==> config.mk <==
export PLATFORM = ihp-sg13g2
export DESIGN_NAME = vlg_pkt_src
export DESIGN_NICKNAME = d
export VERILOG_FILES = /design/src/rtl/vlg_pkt_pkg.sv /design/src/rtl/vlg_pkt_src.sv
export SDC_FILE = /design/constraint.sdc
export NUM_CORES = 1
export LEC_CHECK = 0
export BUFFER_PORTS_ARGS = -buffer_cell sg13g2_buf_2
export CORE_MARGIN = 25
export CORE_UTILIZATION = 25
export DETAILED_ROUTE_END_ITERATION = 8
export SYNTH_ARGS = -nofsm -noshare
export SYNTH_HDL_FRONTEND = slang
export SYNTH_SLANG_ARGS = --single-unit
==> constraint.sdc <==
create_clock -name i_clk -period 1.4 [get_ports i_clk]
set_clock_uncertainty 0.2 [all_clocks]
set_input_delay 0.28 -clock i_clk [delete_from_list [all_inputs] [get_ports i_clk]]
set_output_delay 0.28 -clock i_clk [all_outputs]
set_load 0.05 [all_outputs]
==> src/rtl/vlg_pkt_pkg.sv <==
// Shared definitions for the packet source: state encoding and default parameter values.
package vlg_pkt_pkg;

    localparam int DEF_DATA_W  = 8;
    localparam int DEF_PKT_LEN = 16;
    localparam int DEF_GAP_CYC = 4;
    localparam int DEF_PKT_NUM = 0;

    localparam logic [1:0] ST_IDLE = 2'd0;
    localparam logic [1:0] ST_SEND = 2'd1;
    localparam logic [1:0] ST_GAP  = 2'd2;
    localparam logic [1:0] ST_DONE = 2'd3;

    typedef enum logic [1:0] {
        IDLE = ST_IDLE,
        SEND = ST_SEND,
        GAP  = ST_GAP,
        DONE = ST_DONE
    } state_t;

endpackage

==> src/rtl/vlg_pkt_src.sv <==
// Packet generator: emits PKT_LEN-beat packets with beat data (packet + beat index),
// separated by GAP_CYC idle cycles, optionally stopping after PKT_NUM packets.
module vlg_pkt_src
    import vlg_pkt_pkg::*;
#(
    parameter int DATA_W  = DEF_DATA_W,
    parameter int PKT_LEN = DEF_PKT_LEN,
    parameter int GAP_CYC = DEF_GAP_CYC,
    parameter int PKT_NUM = DEF_PKT_NUM
) (
    input  logic              i_clk,
    input  logic              i_rst_n,
    input  logic              i_en,
    input  logic              i_ready,
    output logic              o_valid,
    output logic [DATA_W-1:0] o_data,
    output logic              o_sop,
    output logic              o_eop,
    output logic [15:0]       o_pkt_cnt,
    output logic              o_done,
    output logic [1:0]        o_state
);

    localparam logic [7:0]  LAST_BEAT = 8'(PKT_LEN - 1);
    localparam logic [7:0]  LAST_GAP  = 8'((GAP_CYC > 0) ? GAP_CYC - 1 : 0);
    localparam logic [15:0] PKT_TGT   = 16'(PKT_NUM);
    localparam bit          HAS_LIMIT = (PKT_NUM != 0);
    localparam bit          HAS_GAP   = (GAP_CYC > 0);

    state_t            state, state_nxt;
    logic [7:0]        beat_cnt, beat_cnt_nxt;
    logic [7:0]        gap_cnt, gap_cnt_nxt;
    logic [DATA_W-1:0] pkt_base, pkt_base_nxt;
    logic [15:0]       pkt_cnt_nxt;
    logic              xfer;
    logic              last_beat;

    // Handshake: a beat moves on a rising edge where o_valid and i_ready are both high;
    // while o_valid is high and i_ready low, the counters freeze so data/sop/eop hold.
    assign xfer      = (state == SEND) && i_ready;
    assign last_beat = (beat_cnt == LAST_BEAT);

    always_ff @(posedge i_clk or negedge i_rst_n) begin
        if (!i_rst_n) begin
            state     <= IDLE;
            beat_cnt  <= '0;
            gap_cnt   <= '0;
            pkt_base  <= '0;
            o_pkt_cnt <= '0;
        end else begin
            state     <= state_nxt;
            beat_cnt  <= beat_cnt_nxt;
            gap_cnt   <= gap_cnt_nxt;
            pkt_base  <= pkt_base_nxt;
            o_pkt_cnt <= pkt_cnt_nxt;
        end
    end

    always_comb begin
        state_nxt    = state;
        beat_cnt_nxt = beat_cnt;
        gap_cnt_nxt  = gap_cnt;
        pkt_base_nxt = pkt_base;
        pkt_cnt_nxt  = o_pkt_cnt;
        case (state)
            IDLE: begin
                if (i_en) begin
                    state_nxt = SEND;
                end
            end
            SEND: begin
                if (xfer) begin
                    if (!last_beat) begin
                        beat_cnt_nxt = beat_cnt + 8'd1;
                    end else begin
                        // Packet finished: i_en is only looked at here, so packets never truncate.
                        beat_cnt_nxt = '0;
                        gap_cnt_nxt  = '0;
                        pkt_base_nxt = pkt_base + DATA_W'(1);
                        pkt_cnt_nxt  = o_pkt_cnt + 16'd1;
                        if (HAS_LIMIT && (pkt_cnt_nxt == PKT_TGT)) begin
                            state_nxt = DONE;
                        end else if (HAS_GAP) begin
                            state_nxt = GAP;
                        end else if (!i_en) begin
                            state_nxt = IDLE;
                        end
                    end
                end
            end
            GAP: begin
                if (gap_cnt == LAST_GAP) begin
                    gap_cnt_nxt = '0;
                    state_nxt   = i_en ? SEND : IDLE;
                end else begin
                    gap_cnt_nxt = gap_cnt + 8'd1;
                end
            end
            DONE: begin
                state_nxt = DONE;
            end
            default: begin
                state_nxt = IDLE;
            end
        endcase
    end

    assign o_valid = (state == SEND);
    assign o_data  = o_valid ? (pkt_base + DATA_W'(beat_cnt)) : '0;
    assign o_sop   = o_valid && (beat_cnt == 8'd0);
    assign o_eop   = o_valid && last_beat;
    assign o_done  = (state == DONE);
    assign o_state = state;

endmodule

==> results of run 1 <==
[stage by stage]
stage                     std cells  area, µm²  setup slack, ns  util [%]
final                           380       5853          -0.3498     36.89
after global routing            380       5853          -0.4724     36.89
after CTS                       373       5577          -0.3638     35.15
after detailed placement        341       4968          -0.1843     31.31
after global placement          341       4968          -0.1712     31.31
after floorplan                 238       4144          -0.1622         -
[worst max-delay path, stage by stage (launching register included)]
cell,delay (ns)
dfrbpq_2,0.23
buf_8,0.09
inv_4,0.02
a221oi_1,0.16
a21oi_2,0.06
nand3_1,0.05
nand4_1,0.14
mux2_2,0.19
buf_8,0.10
[worst max path at each step]
stage,from,end,slack (ns),cells after the start
floorplan,o_state[1]$_DFFE_PN0P_,gap_cnt[4]$_DFFE_PN0P_,-0.16,7
global placement,beat_cnt[4]$_DFFE_PN0P_,o_pkt_cnt[15]$_DFFE_PN0P_,-0.17,7
detailed placement,beat_cnt[4]$_DFFE_PN0P_,o_pkt_cnt[15]$_DFFE_PN0P_,-0.18,7
CTS,pkt_base[3]$_DFFE_PN0P_,o_data[6],-0.36,8
global route,beat_cnt[3]$_DFFE_PN0P_,o_data[6],-0.47,7
finish,beat_cnt[4]$_DFFE_PN0P_,o_data[7],-0.35,8
[area by class of cell]
cell class	count	area (µm²)	share of cell area, %
Multi-Input combinational cell	181	2052	35.06
Clock inverter	6	32.66	0.5580
Sequential cell	42	2085	35.62
Inverter	9	59.88	1.023
Timing Repair Buffer	133	1493	25.51
Clock buffer	9	130.6	2.232
[state kept, by name, summed over array words and instances (netlist names)]
signal,cells
o_pkt_cnt,16
beat_cnt,8
gap_cnt,8
pkt_base,8
o_state,2
[per-layer routing]
metal / up-vias / global-route usage [%] / routed length (µm)
Metal4: 0 / 0 / 156
Metal2: 891 / 9.483 / 4759
Metal5: - / 0 / 0
Metal3: 28 / 5.451 / 3330
Metal1: 1119 / - / -
[power groups by stage]
stage / logic [W] / clock network, W / registers [W]
final: 0.00176 / 0.000532 / 0.00194
after global routing: 0.00188 / 0.000608 / 0.00195
after CTS: 0.00162 / 0.000555 / 0.00193
after detailed placement: 0.00129 / 0 / 0.00194
after global placement: 0.00128 / 0 / 0.00194
after floorplan: 0.000782 / 0 / 0.00203
[layout by cell type (no fill, tap or decap), types with 3 or more instances in the layout]
cell	netlist	layout
dfrbpq_2	0	15
buf_1	3	66
xor2_1	13	13
nor2_2	0	12
or2_1	3	3
buf_4	0	13
inv_1	9	13
a21oi_2	0	5
nor3_2	1	5
nand4_1	7	7
xnor2_1	31	31
and2_1	12	10
o21ai_1	14	14
nor2_1	25	13
nand3_1	14	14
buf_2	1	38
a221oi_1	4	4
nand2_2	0	11
buf_8	2	24
dfrbpq_1	42	27
nand2_1	25	14
[cell families after synthesis]
kind of cell	count (synthesis)
simple gates	108
flops	42
xor+xnor	44
buf+inv	15
mux	1
compound gates	28
[repair_timing]
action,4_1_cts,5_1_grt
setup buffers,19,12
gates cloned,0,0
resized for setup,64,37
pin swaps,33,24
setup endpoints to repair,35,47
==> results.json, run 1 <==
{
  "outcome": "finished, violations left",
  "violations": "setup timing",
  "syn_nets": 242,
  "period_share_pct": 125.0,
  "p_int_w": 0.002927,
  "rows": 33,
  "fin_crit_ns": 1.750,
  "wirelength_um": 8246,
  "reg2reg_from": "beat_cnt[4]$_DFFE_PN0P_",
  "synth_comb_area_leader": "simple AND/OR/NAND/NOR gates",
  "vdd_ir_drop_max_mv": 6.109,
  "p_per_area_mw_per_mm2": 722.5,
  "cts.sinks": 42,
  "io_buffers": 33,
  "comb_power_share_pct": 41.7,
  "clock.fmax_mhz": 571.5,
  "synth_top_cell_by_area": "dfrbpq_1",
  "diodes": 0,
  "tap_cells": 0,
  "hpwl_um": 6192,
  "critPathRequiredTime_ns": 0.92,
  "swShare_pct": 30.77,
  "wl_per_cell_um": 21.70,
  "p_switching_w": 0.001301,
  "avgSynthCellArea_um2": 17.13,
  "maxSlewHeadroom_pct": 90.13,
  "postRouteAntennaNets": 0,
  "drt_iter0_drc": 71,
  "die_w_um": 177.7,
  "drv_fanout": 0,
  "worst_slew_pin_slew_ns": 0.2475,
  "globalplace.congestion": 0.4944,
  "p_leak_nw": 666.2,
  "fillCellCount": 1018,
  "syn_area_mm2": 0.004077,
  "critPathCaptureType": "output port",
  "synth_most_common_cell": "dfrbpq_1",
  "finalNetCount": 380,
  "tns_ns": -4.854,
  "fp.dieH_um": 177.7,
  "holdCritStartpoint": "i_en",
  "cts_tree": "built",
  "critPathLaunchType": "flop",
  "r2r_setup_slack_ns": -0.22,
  "arrival_ns": 1.27,
  "r2r-end": "o_pkt_cnt[15]$_DFFE_PN0P_",
  "hold_violations": 0,
  "drv_cap": 0,
  "initial_core_util_pct": 25.69,
  "critPathMaxFanout": 5,
  "holdPathStages": 3,
  "seqPwrFrac_pct": 45.8,
  "grtUsageTotal_pct": 3.619,
  "grt_pass1_vias": 2085,
  "grt_pass1_wl_um": 12830,
  "ys_types": 30,
  "synthToLayoutAreaGrowth_pct": 43.57,
  "slew_viol_final": 0,
  "postCtsHoldBufs": 0,
  "num_vias": 2038,
  "synthTopCellsByArea": "dfrbpq_1 (50%), xnor2_1 (11%), xor2_1 (4.6%)",
  "synth_xor_area_share_pct": 15.67,
  "clk_pin_slew_ns": 0.04,
  "synth_commonest_cells": "dfrbpq_1 (42), xnor2_1 (31), nand2_1 (25), nor2_1 (25)",
  "holdWs_ns": 0.05352,
  "clock_latency_ns": 0.23,
  "root_buffer": "buf_4",
  "power_w": 0.004229,
  "core-area_mm2": 0.01587,
  "p_clk_share_pct": 12.6,
  "synthMuxAreaShare_pct": 0.4450,
  "drive_gt1_share_pct": 34.74,
  "vias_per_cell": 5.363,
  "grt_remaining_overflow": 0,
  "cts_buffers": 9,
  "clk_path_buf_depth": 2,
  "grt_setup_unrepaired": "yes",
  "synth_top_cell_area_share_pct": 50.47,
  "finalSetupViolCount": 34,
  "dieArea_mm2": 0.03158,
  "ys_warn_count": 1,
  "seq_area_frac_synth_pct": 50.47,
  "grt_start_max_net_pins": 9,
  "hold_path_class": "in -> reg",
  "h-tree-depth": 3,
  "fin_ws_ns": -0.3498,
  "firstDrtPassIters": 4,
  "synthFlopType": "dfrbpq_1",
  "synth_seq_cells": 42,
  "ios": 34,
  "synthSimpleGateAreaFrac_pct": 23.32,
  "drc": 0,
  "syn_inst": 238,
  "min_to": "o_state[0]$_DFFE_PN0P_",
  "grt_antenna_before_repair": 0,
  "synth_compound_area_share_pct": 6.986,
  "worstSetupPathType": "reg -> out",
  "r2r_cells": 8
}
No activity file was read; power rests on OpenSTA's default activity.
==> inputs of run 2 (changes only) <==
==> constraint.sdc (replaced) <==
create_clock -name i_clk -period 1.65 [get_ports i_clk]
set_clock_uncertainty 0.2 [all_clocks]
set_input_delay 0.0825 -clock i_clk [delete_from_list [all_inputs] [get_ports i_clk]]
set_output_delay 0.0825 -clock i_clk [all_outputs]
set_load 0.05 [all_outputs]
==> results.json, run 2 (same netlist as run 1, synthesis figures left out) <==
{
  "outcome": "finished, final reports clean",
  "grt_remaining_overflow": 0,
  "final_common_cell": "dfrbpq_1",
  "h-tree-depth": 3,
  "vias_per_cell": 5.629,
  "r2r-end": "o_pkt_cnt[15]$_DFFE_PN0P_",
  "holdPathStages": 1,
  "r2r_cells": 7,
  "wl_per_cell_um": 23.07,
  "hold_path_class": "reg -> reg",
  "finalNetCount": 315,
  "dieArea_mm2": 0.03158,
  "cts_buffers": 9,
  "hpwl_um": 5678,
  "clock.fmax_mhz": 622.0,
  "period_share_pct": 97.44,
  "crit_buf_inv": 2,
  "cts_tree": "built",
  "finalSetupViolCount": 0,
  "holdCritStartpoint": "o_pkt_cnt[15]$_DFFE_PN0P_",
  "initial_core_util_pct": 25.69,
  "layout_common_cells": "dfrbpq_1 (38), buf_2 (34), xnor2_1 (31)",
  "rows": 33,
  "clock_latency_ns": 0.22,
  "io_buffers": 33,
  "firstDrtPassIters": 4,
  "path_cells": "buf_8 -> or2_1 -> a221oi_1 -> a21oi_2 -> o21ai_1 -> nand3_1 -> a21oi_2 -> buf_8",
  "clk_pin_slew_ns": 0.04,
  "cp_top_family": "compound AO/OA/AOI/OAI gates",
  "tns_ns": 0,
  "grt_setup_unrepaired": "yes",
  "grtUsageTotal_pct": 3.330,
  "arrival_ns": 1.33,
  "drv_cap": 0,
  "dr_wl_metal3_um": 3382,
  "fp.dieH_um": 177.7,
  "largest_register_ffs": 16,
  "slew_viol_final": 0,
  "power_w": 0.003127,
  "metal4_length_um": 21,
  "grt_start_max_net_pins": 9,
  "tap_cells": 0,
  "path_depth": 8,
  "root_buffer": "buf_4",
  "critPathCaptureType": "output port",
  "grt_antenna_before_repair": 0,
  "drt_iter0_drc": 54,
  "min_to": "o_pkt_cnt[15]$_DFFE_PN0P_",
  "hold_violations": 0,
  "fillCellCount": 1058,
  "worstSetupPathType": "reg -> out",
  "drv_fanout": 0,
  "diodes": 0,
  "grt_pass1_vias": 1965,
  "critPathLaunchType": "flop",
  "synthToLayoutAreaGrowth_pct": 19.94,
  "grt_pass1_wl_um": 11950,
  "wirelength_um": 7267,
  "vdd_ir_drop_max_mv": 7.933,
  "num_vias": 1773,
  "clk_path_buf_depth": 2,
  "globalplace.congestion": 0.4947,
  "critPathRequiredTime_ns": 1.37,
  "postRouteAntennaNets": 0,
  "ios": 34,
  "critPathMaxFanout": 4,
  "reg2reg_from": "beat_cnt[3]$_DFFE_PN0P_",
  "r2r_setup_slack_ns": 0.12,
  "critPathMaxStageDelay_ns": 0.20,
  "crit_path_start": "beat_cnt[3]$_DFFE_PN0P_",
  "fin_crit_ns": 1.608,
  "cts.sinks": 42,
  "drive_gt1_share_pct": 20.63,
  "core-area_mm2": 0.01587,
  "maxSlewHeadroom_pct": 89.34,
  "die_w_um": 177.7,
  "p_per_area_mw_per_mm2": 639.5,
  "regMostFlops": "o_pkt_cnt",
  "p_leak_nw": 709.0,
  "worst_slew_pin_slew_ns": 0.2672,
  "wl_metal2_um": 3863,
  "slowest_stage": "dfrbpq_2",
  "drc": 0
}
run 2: report_power, final:
part,internal (W),switching [W],total [W]
combinational,0.000370,0.000680,0.00105
sequential,0.00156,0.0000800,0.00164
clock,0.000211,0.000230,0.000442
run 2: worst max-delay path by stage:
stage                                      to  slack [ns]
global placement    o_pkt_cnt[15]$_DFFE_PN0P_        0.10
finish                              o_data[6]        0.04
detailed placement  o_pkt_cnt[15]$_DFFE_PN0P_        0.11
global route                        o_data[6]       -0.09
CTS                                 o_data[7]       0.002
floorplan              gap_cnt[4]$_DFFE_PN0P_        0.02
run 2: metrics by stage:
stage | std cells | instance area (µm²) | util, % | hold slack (ns) | setup WS (ns)
after CTS | 309 | 4772 | 30.07 | 0.08607 | 0.002476
after global routing | 315 | 4890 | 30.82 | 0.1009 | -0.09061
final | 315 | 4890 | 30.82 | 0.08068 | 0.04230
after global placement | 289 | 4487 | 28.28 | 0.07561 | 0.1006
after detailed placement | 289 | 4487 | 28.28 | 0.07414 | 0.1061
after floorplan | 238 | 4091 | - | -0.02049 | 0.02159
run 2: repair_timing:
action / CTS / global route
pin swaps: 8 / 10
gates resized for setup: 12 / 14
cloned: 0 / 0
endpoints found under the setup margin: 2 / 7
endpoints found under the hold margin: 7 / 0
setup buffers: 2 / 6
hold buffers: 3 / 0
run 2: final cells by class:
| type | instances | area, µm² | share of cell area, % |
|---|---|---|---|
| repair buffers | 68 | 664.1 | 13.58 |
| inverters | 9 | 54.43 | 1.113 |
| clock inverters | 6 | 32.66 | 0.6679 |
| multi-input cells | 181 | 1943 | 39.74 |
| clock buffers | 9 | 130.6 | 2.672 |
| flip-flops and latches | 42 | 2065 | 42.23 |
run 2: routing by layer:
| layer | track usage, % | up-vias | part of all wire [%] |
|---|---|---|---|
| Metal1 | - | 993 | - |
| Metal2 | 7.771 | 772 | 53 |
| Metal3 | 5.751 | 8 | 47 |
| Metal4 | 0 | 0 | 0.29 |
| Metal5 | 0 | - | 0 |
run 2: worst register-to-register path, stage by stage, from the launching register on:
cell and delay [ns]:
dfrbpq_2 0.20, buf_2 0.11, nand4_1 0.15, nor3_2 0.16, and4_2 0.23, and3_2 0.17
nand3_1 0.10, xnor2_1 0.10
==> inputs of run 3 (changes only) <==
--- a/config.mk
+++ b/config.mk
@@ -9,6 +9,7 @@
 export CORE_MARGIN = 25
 export CORE_UTILIZATION = 25
 export DETAILED_ROUTE_END_ITERATION = 8
+export PLACE_DENSITY_LB_ADDON = 0.1
 export SYNTH_ARGS = -nofsm -noshare
 export SYNTH_HDL_FRONTEND = slang
 export SYNTH_SLANG_ARGS = --single-unit
==> results.json, run 3 (same netlist as run 1, synthesis figures left out) <==
{
  "cts_buffers": 9,
  "holdCritStartpoint": "o_pkt_cnt[15]$_DFFE_PN0P_",
  "path_depth": 8,
  "firstDrtPassIters": 4,
  "drive_gt1_share_pct": 23.93,
  "period_share_pct": 96.23,
  "rows": 33,
  "finalSetupViolCount": 0,
  "postRouteAntennaNets": 0,
  "drc": 0,
  "fin_util_pct": 31.58,
  "p_int_w": 0.002174,
  "final_common_cell": "buf_2",
  "pre_cts_slack_ns": 0.1397,
  "fp.dieH_um": 177.7,
  "grt_remaining_overflow": 0,
  "wirelength_um": 7823,
  "clk_pin_slew_ns": 0.04,
  "io_buffers": 33,
  "dr_wl_metal3_um": 3582,
  "r2r_setup_slack_ns": 0.12,
  "cts_tree": "built",
  "grt_pass1_vias": 1952,
  "slew_viol_final": 0,
  "dpl_cell_area_mm2": 0.004541,
  "p_leak_nw": 697.2,
  "wl_metal2_um": 4218,
  "grt_pass1_wl_um": 12600,
  "fin_area_mm2": 0.005011,
  "initial_core_util_pct": 25.69,
  "hold_violations": 0,
  "clock.fmax_mhz": 629.8,
  "synthToLayoutAreaGrowth_pct": 22.92,
  "path_cells": "buf_8 -> inv_1 -> nor3_1 -> a21oi_2 -> nand3_1 -> nand4_1 -> mux2_1 -> buf_8",
  "dieArea_mm2": 0.03158,
  "holdPathStages": 1,
  "dp_cells": 296,
  "cp_top_family": "simple AND/OR/NAND/NOR gates",
  "root_buffer": "buf_4",
  "p_per_area_mw_per_mm2": 636.5,
  "fillCellCount": 1080,
  "metal4_length_um": 22,
  "crit_top_cell": "buf_8",
  "worst_slew_pin_slew_ns": 0.2679,
  "fin_ws_ns": 0.06225,
  "fin_cells": 326,
  "p_clk_share_pct": 14.2,
  "min_to": "o_pkt_cnt[15]$_DFFE_PN0P_",
  "layout_common_cells": "buf_2 (35), buf_1 (34), dfrbpq_1 (33)",
  "grt_setup_unrepaired": "yes",
  "outcome": "finished, final reports clean",
  "grt_start_max_net_pins": 9,
  "regMostFlops": "o_pkt_cnt",
  "maxSlewHeadroom_pct": 89.32,
  "clk_path_buf_depth": 2,
  "reg2reg_from": "beat_cnt[0]$_DFFE_PN0P_",
  "vias_per_cell": 5.574,
  "worstSetupPathType": "reg -> out",
  "r2r_cells": 8,
  "crit_buf_inv": 3,
  "arrival_ns": 1.31,
  "largest_register_ffs": 16,
  "swShare_pct": 31.81,
  "grtUsageTotal_pct": 3.566,
  "fin_crit_ns": 1.588,
  "hpwl_um": 5991,
  "num_vias": 1817,
  "core-area_mm2": 0.01587,
  "seqPwrFrac_pct": 51.7,
  "ios": 34,
  "drt_iter0_drc": 51,
  "critPathCaptureType": "output port",
  "clock_latency_ns": 0.23,
  "die_w_um": 177.7,
  "cts.sinks": 42,
  "drv_cap": 0,
  "diodes": 0,
  "hold_path_class": "reg -> reg",
  "r2r-end": "o_pkt_cnt[15]$_DFFE_PN0P_",
  "critPathMaxFanout": 5,
  "drv_fanout": 0,
  "p_switching_w": 0.001015,
  "critPathRequiredTime_ns": 1.37,
  "tns_ns": 0,
  "globalplace.congestion": 0.4866,
  "grt_antenna_before_repair": 0,
  "wl_per_cell_um": 24.00,
  "critPathLaunchType": "flop",
  "tap_cells": 0,
  "vdd_ir_drop_max_mv": 8.100,
  "finalNetCount": 326,
  "comb_power_share_pct": 34.0,
  "slowest_stage": "dfrbpq_2",
  "h-tree-depth": 3,
  "critPathMaxStageDelay_ns": 0.22
}
-- run 3: per-stage QoR --
stage          power (W)  hold WS, ns
2_1_floorplan   0.002359     -0.02049
3_3_place_gp    0.002651      0.07356
3_5_place_dp    0.002643      0.07818
4_1_cts         0.003123      0.09082
5_1_grt         0.003370       0.1040
6_report        0.003190      0.08399
-- run 3: layout make-up --
| cell class | instances | area [µm²] | share of cell area (%) |
|---|---|---|---|
| Sequential cell | 42 | 2074 | 41.38 |
| Clock inverter | 6 | 32.66 | 0.6517 |
| Multi-Input combinational cell | 181 | 1958 | 39.07 |
| Timing Repair Buffer | 79 | 760.2 | 15.17 |
| Inverter | 9 | 56.25 | 1.122 |
| Clock buffer | 9 | 130.6 | 2.607 |
-- run 3: how the worst max path moves through the flow --
stage | startpoint | end | slack [ns]
finish | beat_cnt[3]$_DFFE_PN0P_ | o_data[7] | 0.06
global route | beat_cnt[3]$_DFFE_PN0P_ | o_data[6] | -0.04
CTS | pkt_base[4]$_DFFE_PN0P_ | o_data[7] | 0.001
detailed placement | o_pkt_cnt[1]$_DFFE_PN0P_ | o_pkt_cnt[15]$_DFFE_PN0P_ | 0.14
global placement | o_pkt_cnt[0]$_DFFE_PN0P_ | o_pkt_cnt[15]$_DFFE_PN0P_ | 0.07
floorplan | o_state[1]$_DFFE_PN0P_ | gap_cnt[4]$_DFFE_PN0P_ | 0.02
-- run 3: layer usage --
layer   up-vias  track usage (%)  share of wire (%)
Metal5        -                0                  0
Metal1     1013                -                  -
Metal4        0                0               0.28
Metal2      792            8.749                 54
Metal3       12            5.829                 46
-- run 3: repair_timing --
| item | in CTS | in global routing |
|---|---|---|
| resized for setup | 13 | 20 |
| pin swaps | 3 | 15 |
| setup buffers | 2 | 11 |
| hold endpoints to repair | 9 | 0 |
| hold buffers | 3 | 0 |
| setup endpoints to repair | 2 | 9 |
-- run 3: power groups by stage --
| stage | Combinational (W) | Clock [W] | Sequential (W) |
|---|---|---|---|
| 2_1_floorplan | 0.000647 | 0 | 0.00171 |
| 5_1_grt | 0.00119 | 0.000513 | 0.00166 |
| 3_5_place_dp | 0.000996 | 0 | 0.00165 |
| 4_1_cts | 0.00101 | 0.000473 | 0.00164 |
| 3_3_place_gp | 0.00100 | 0 | 0.00165 |
| 6_report | 0.00109 | 0.000454 | 0.00165 |
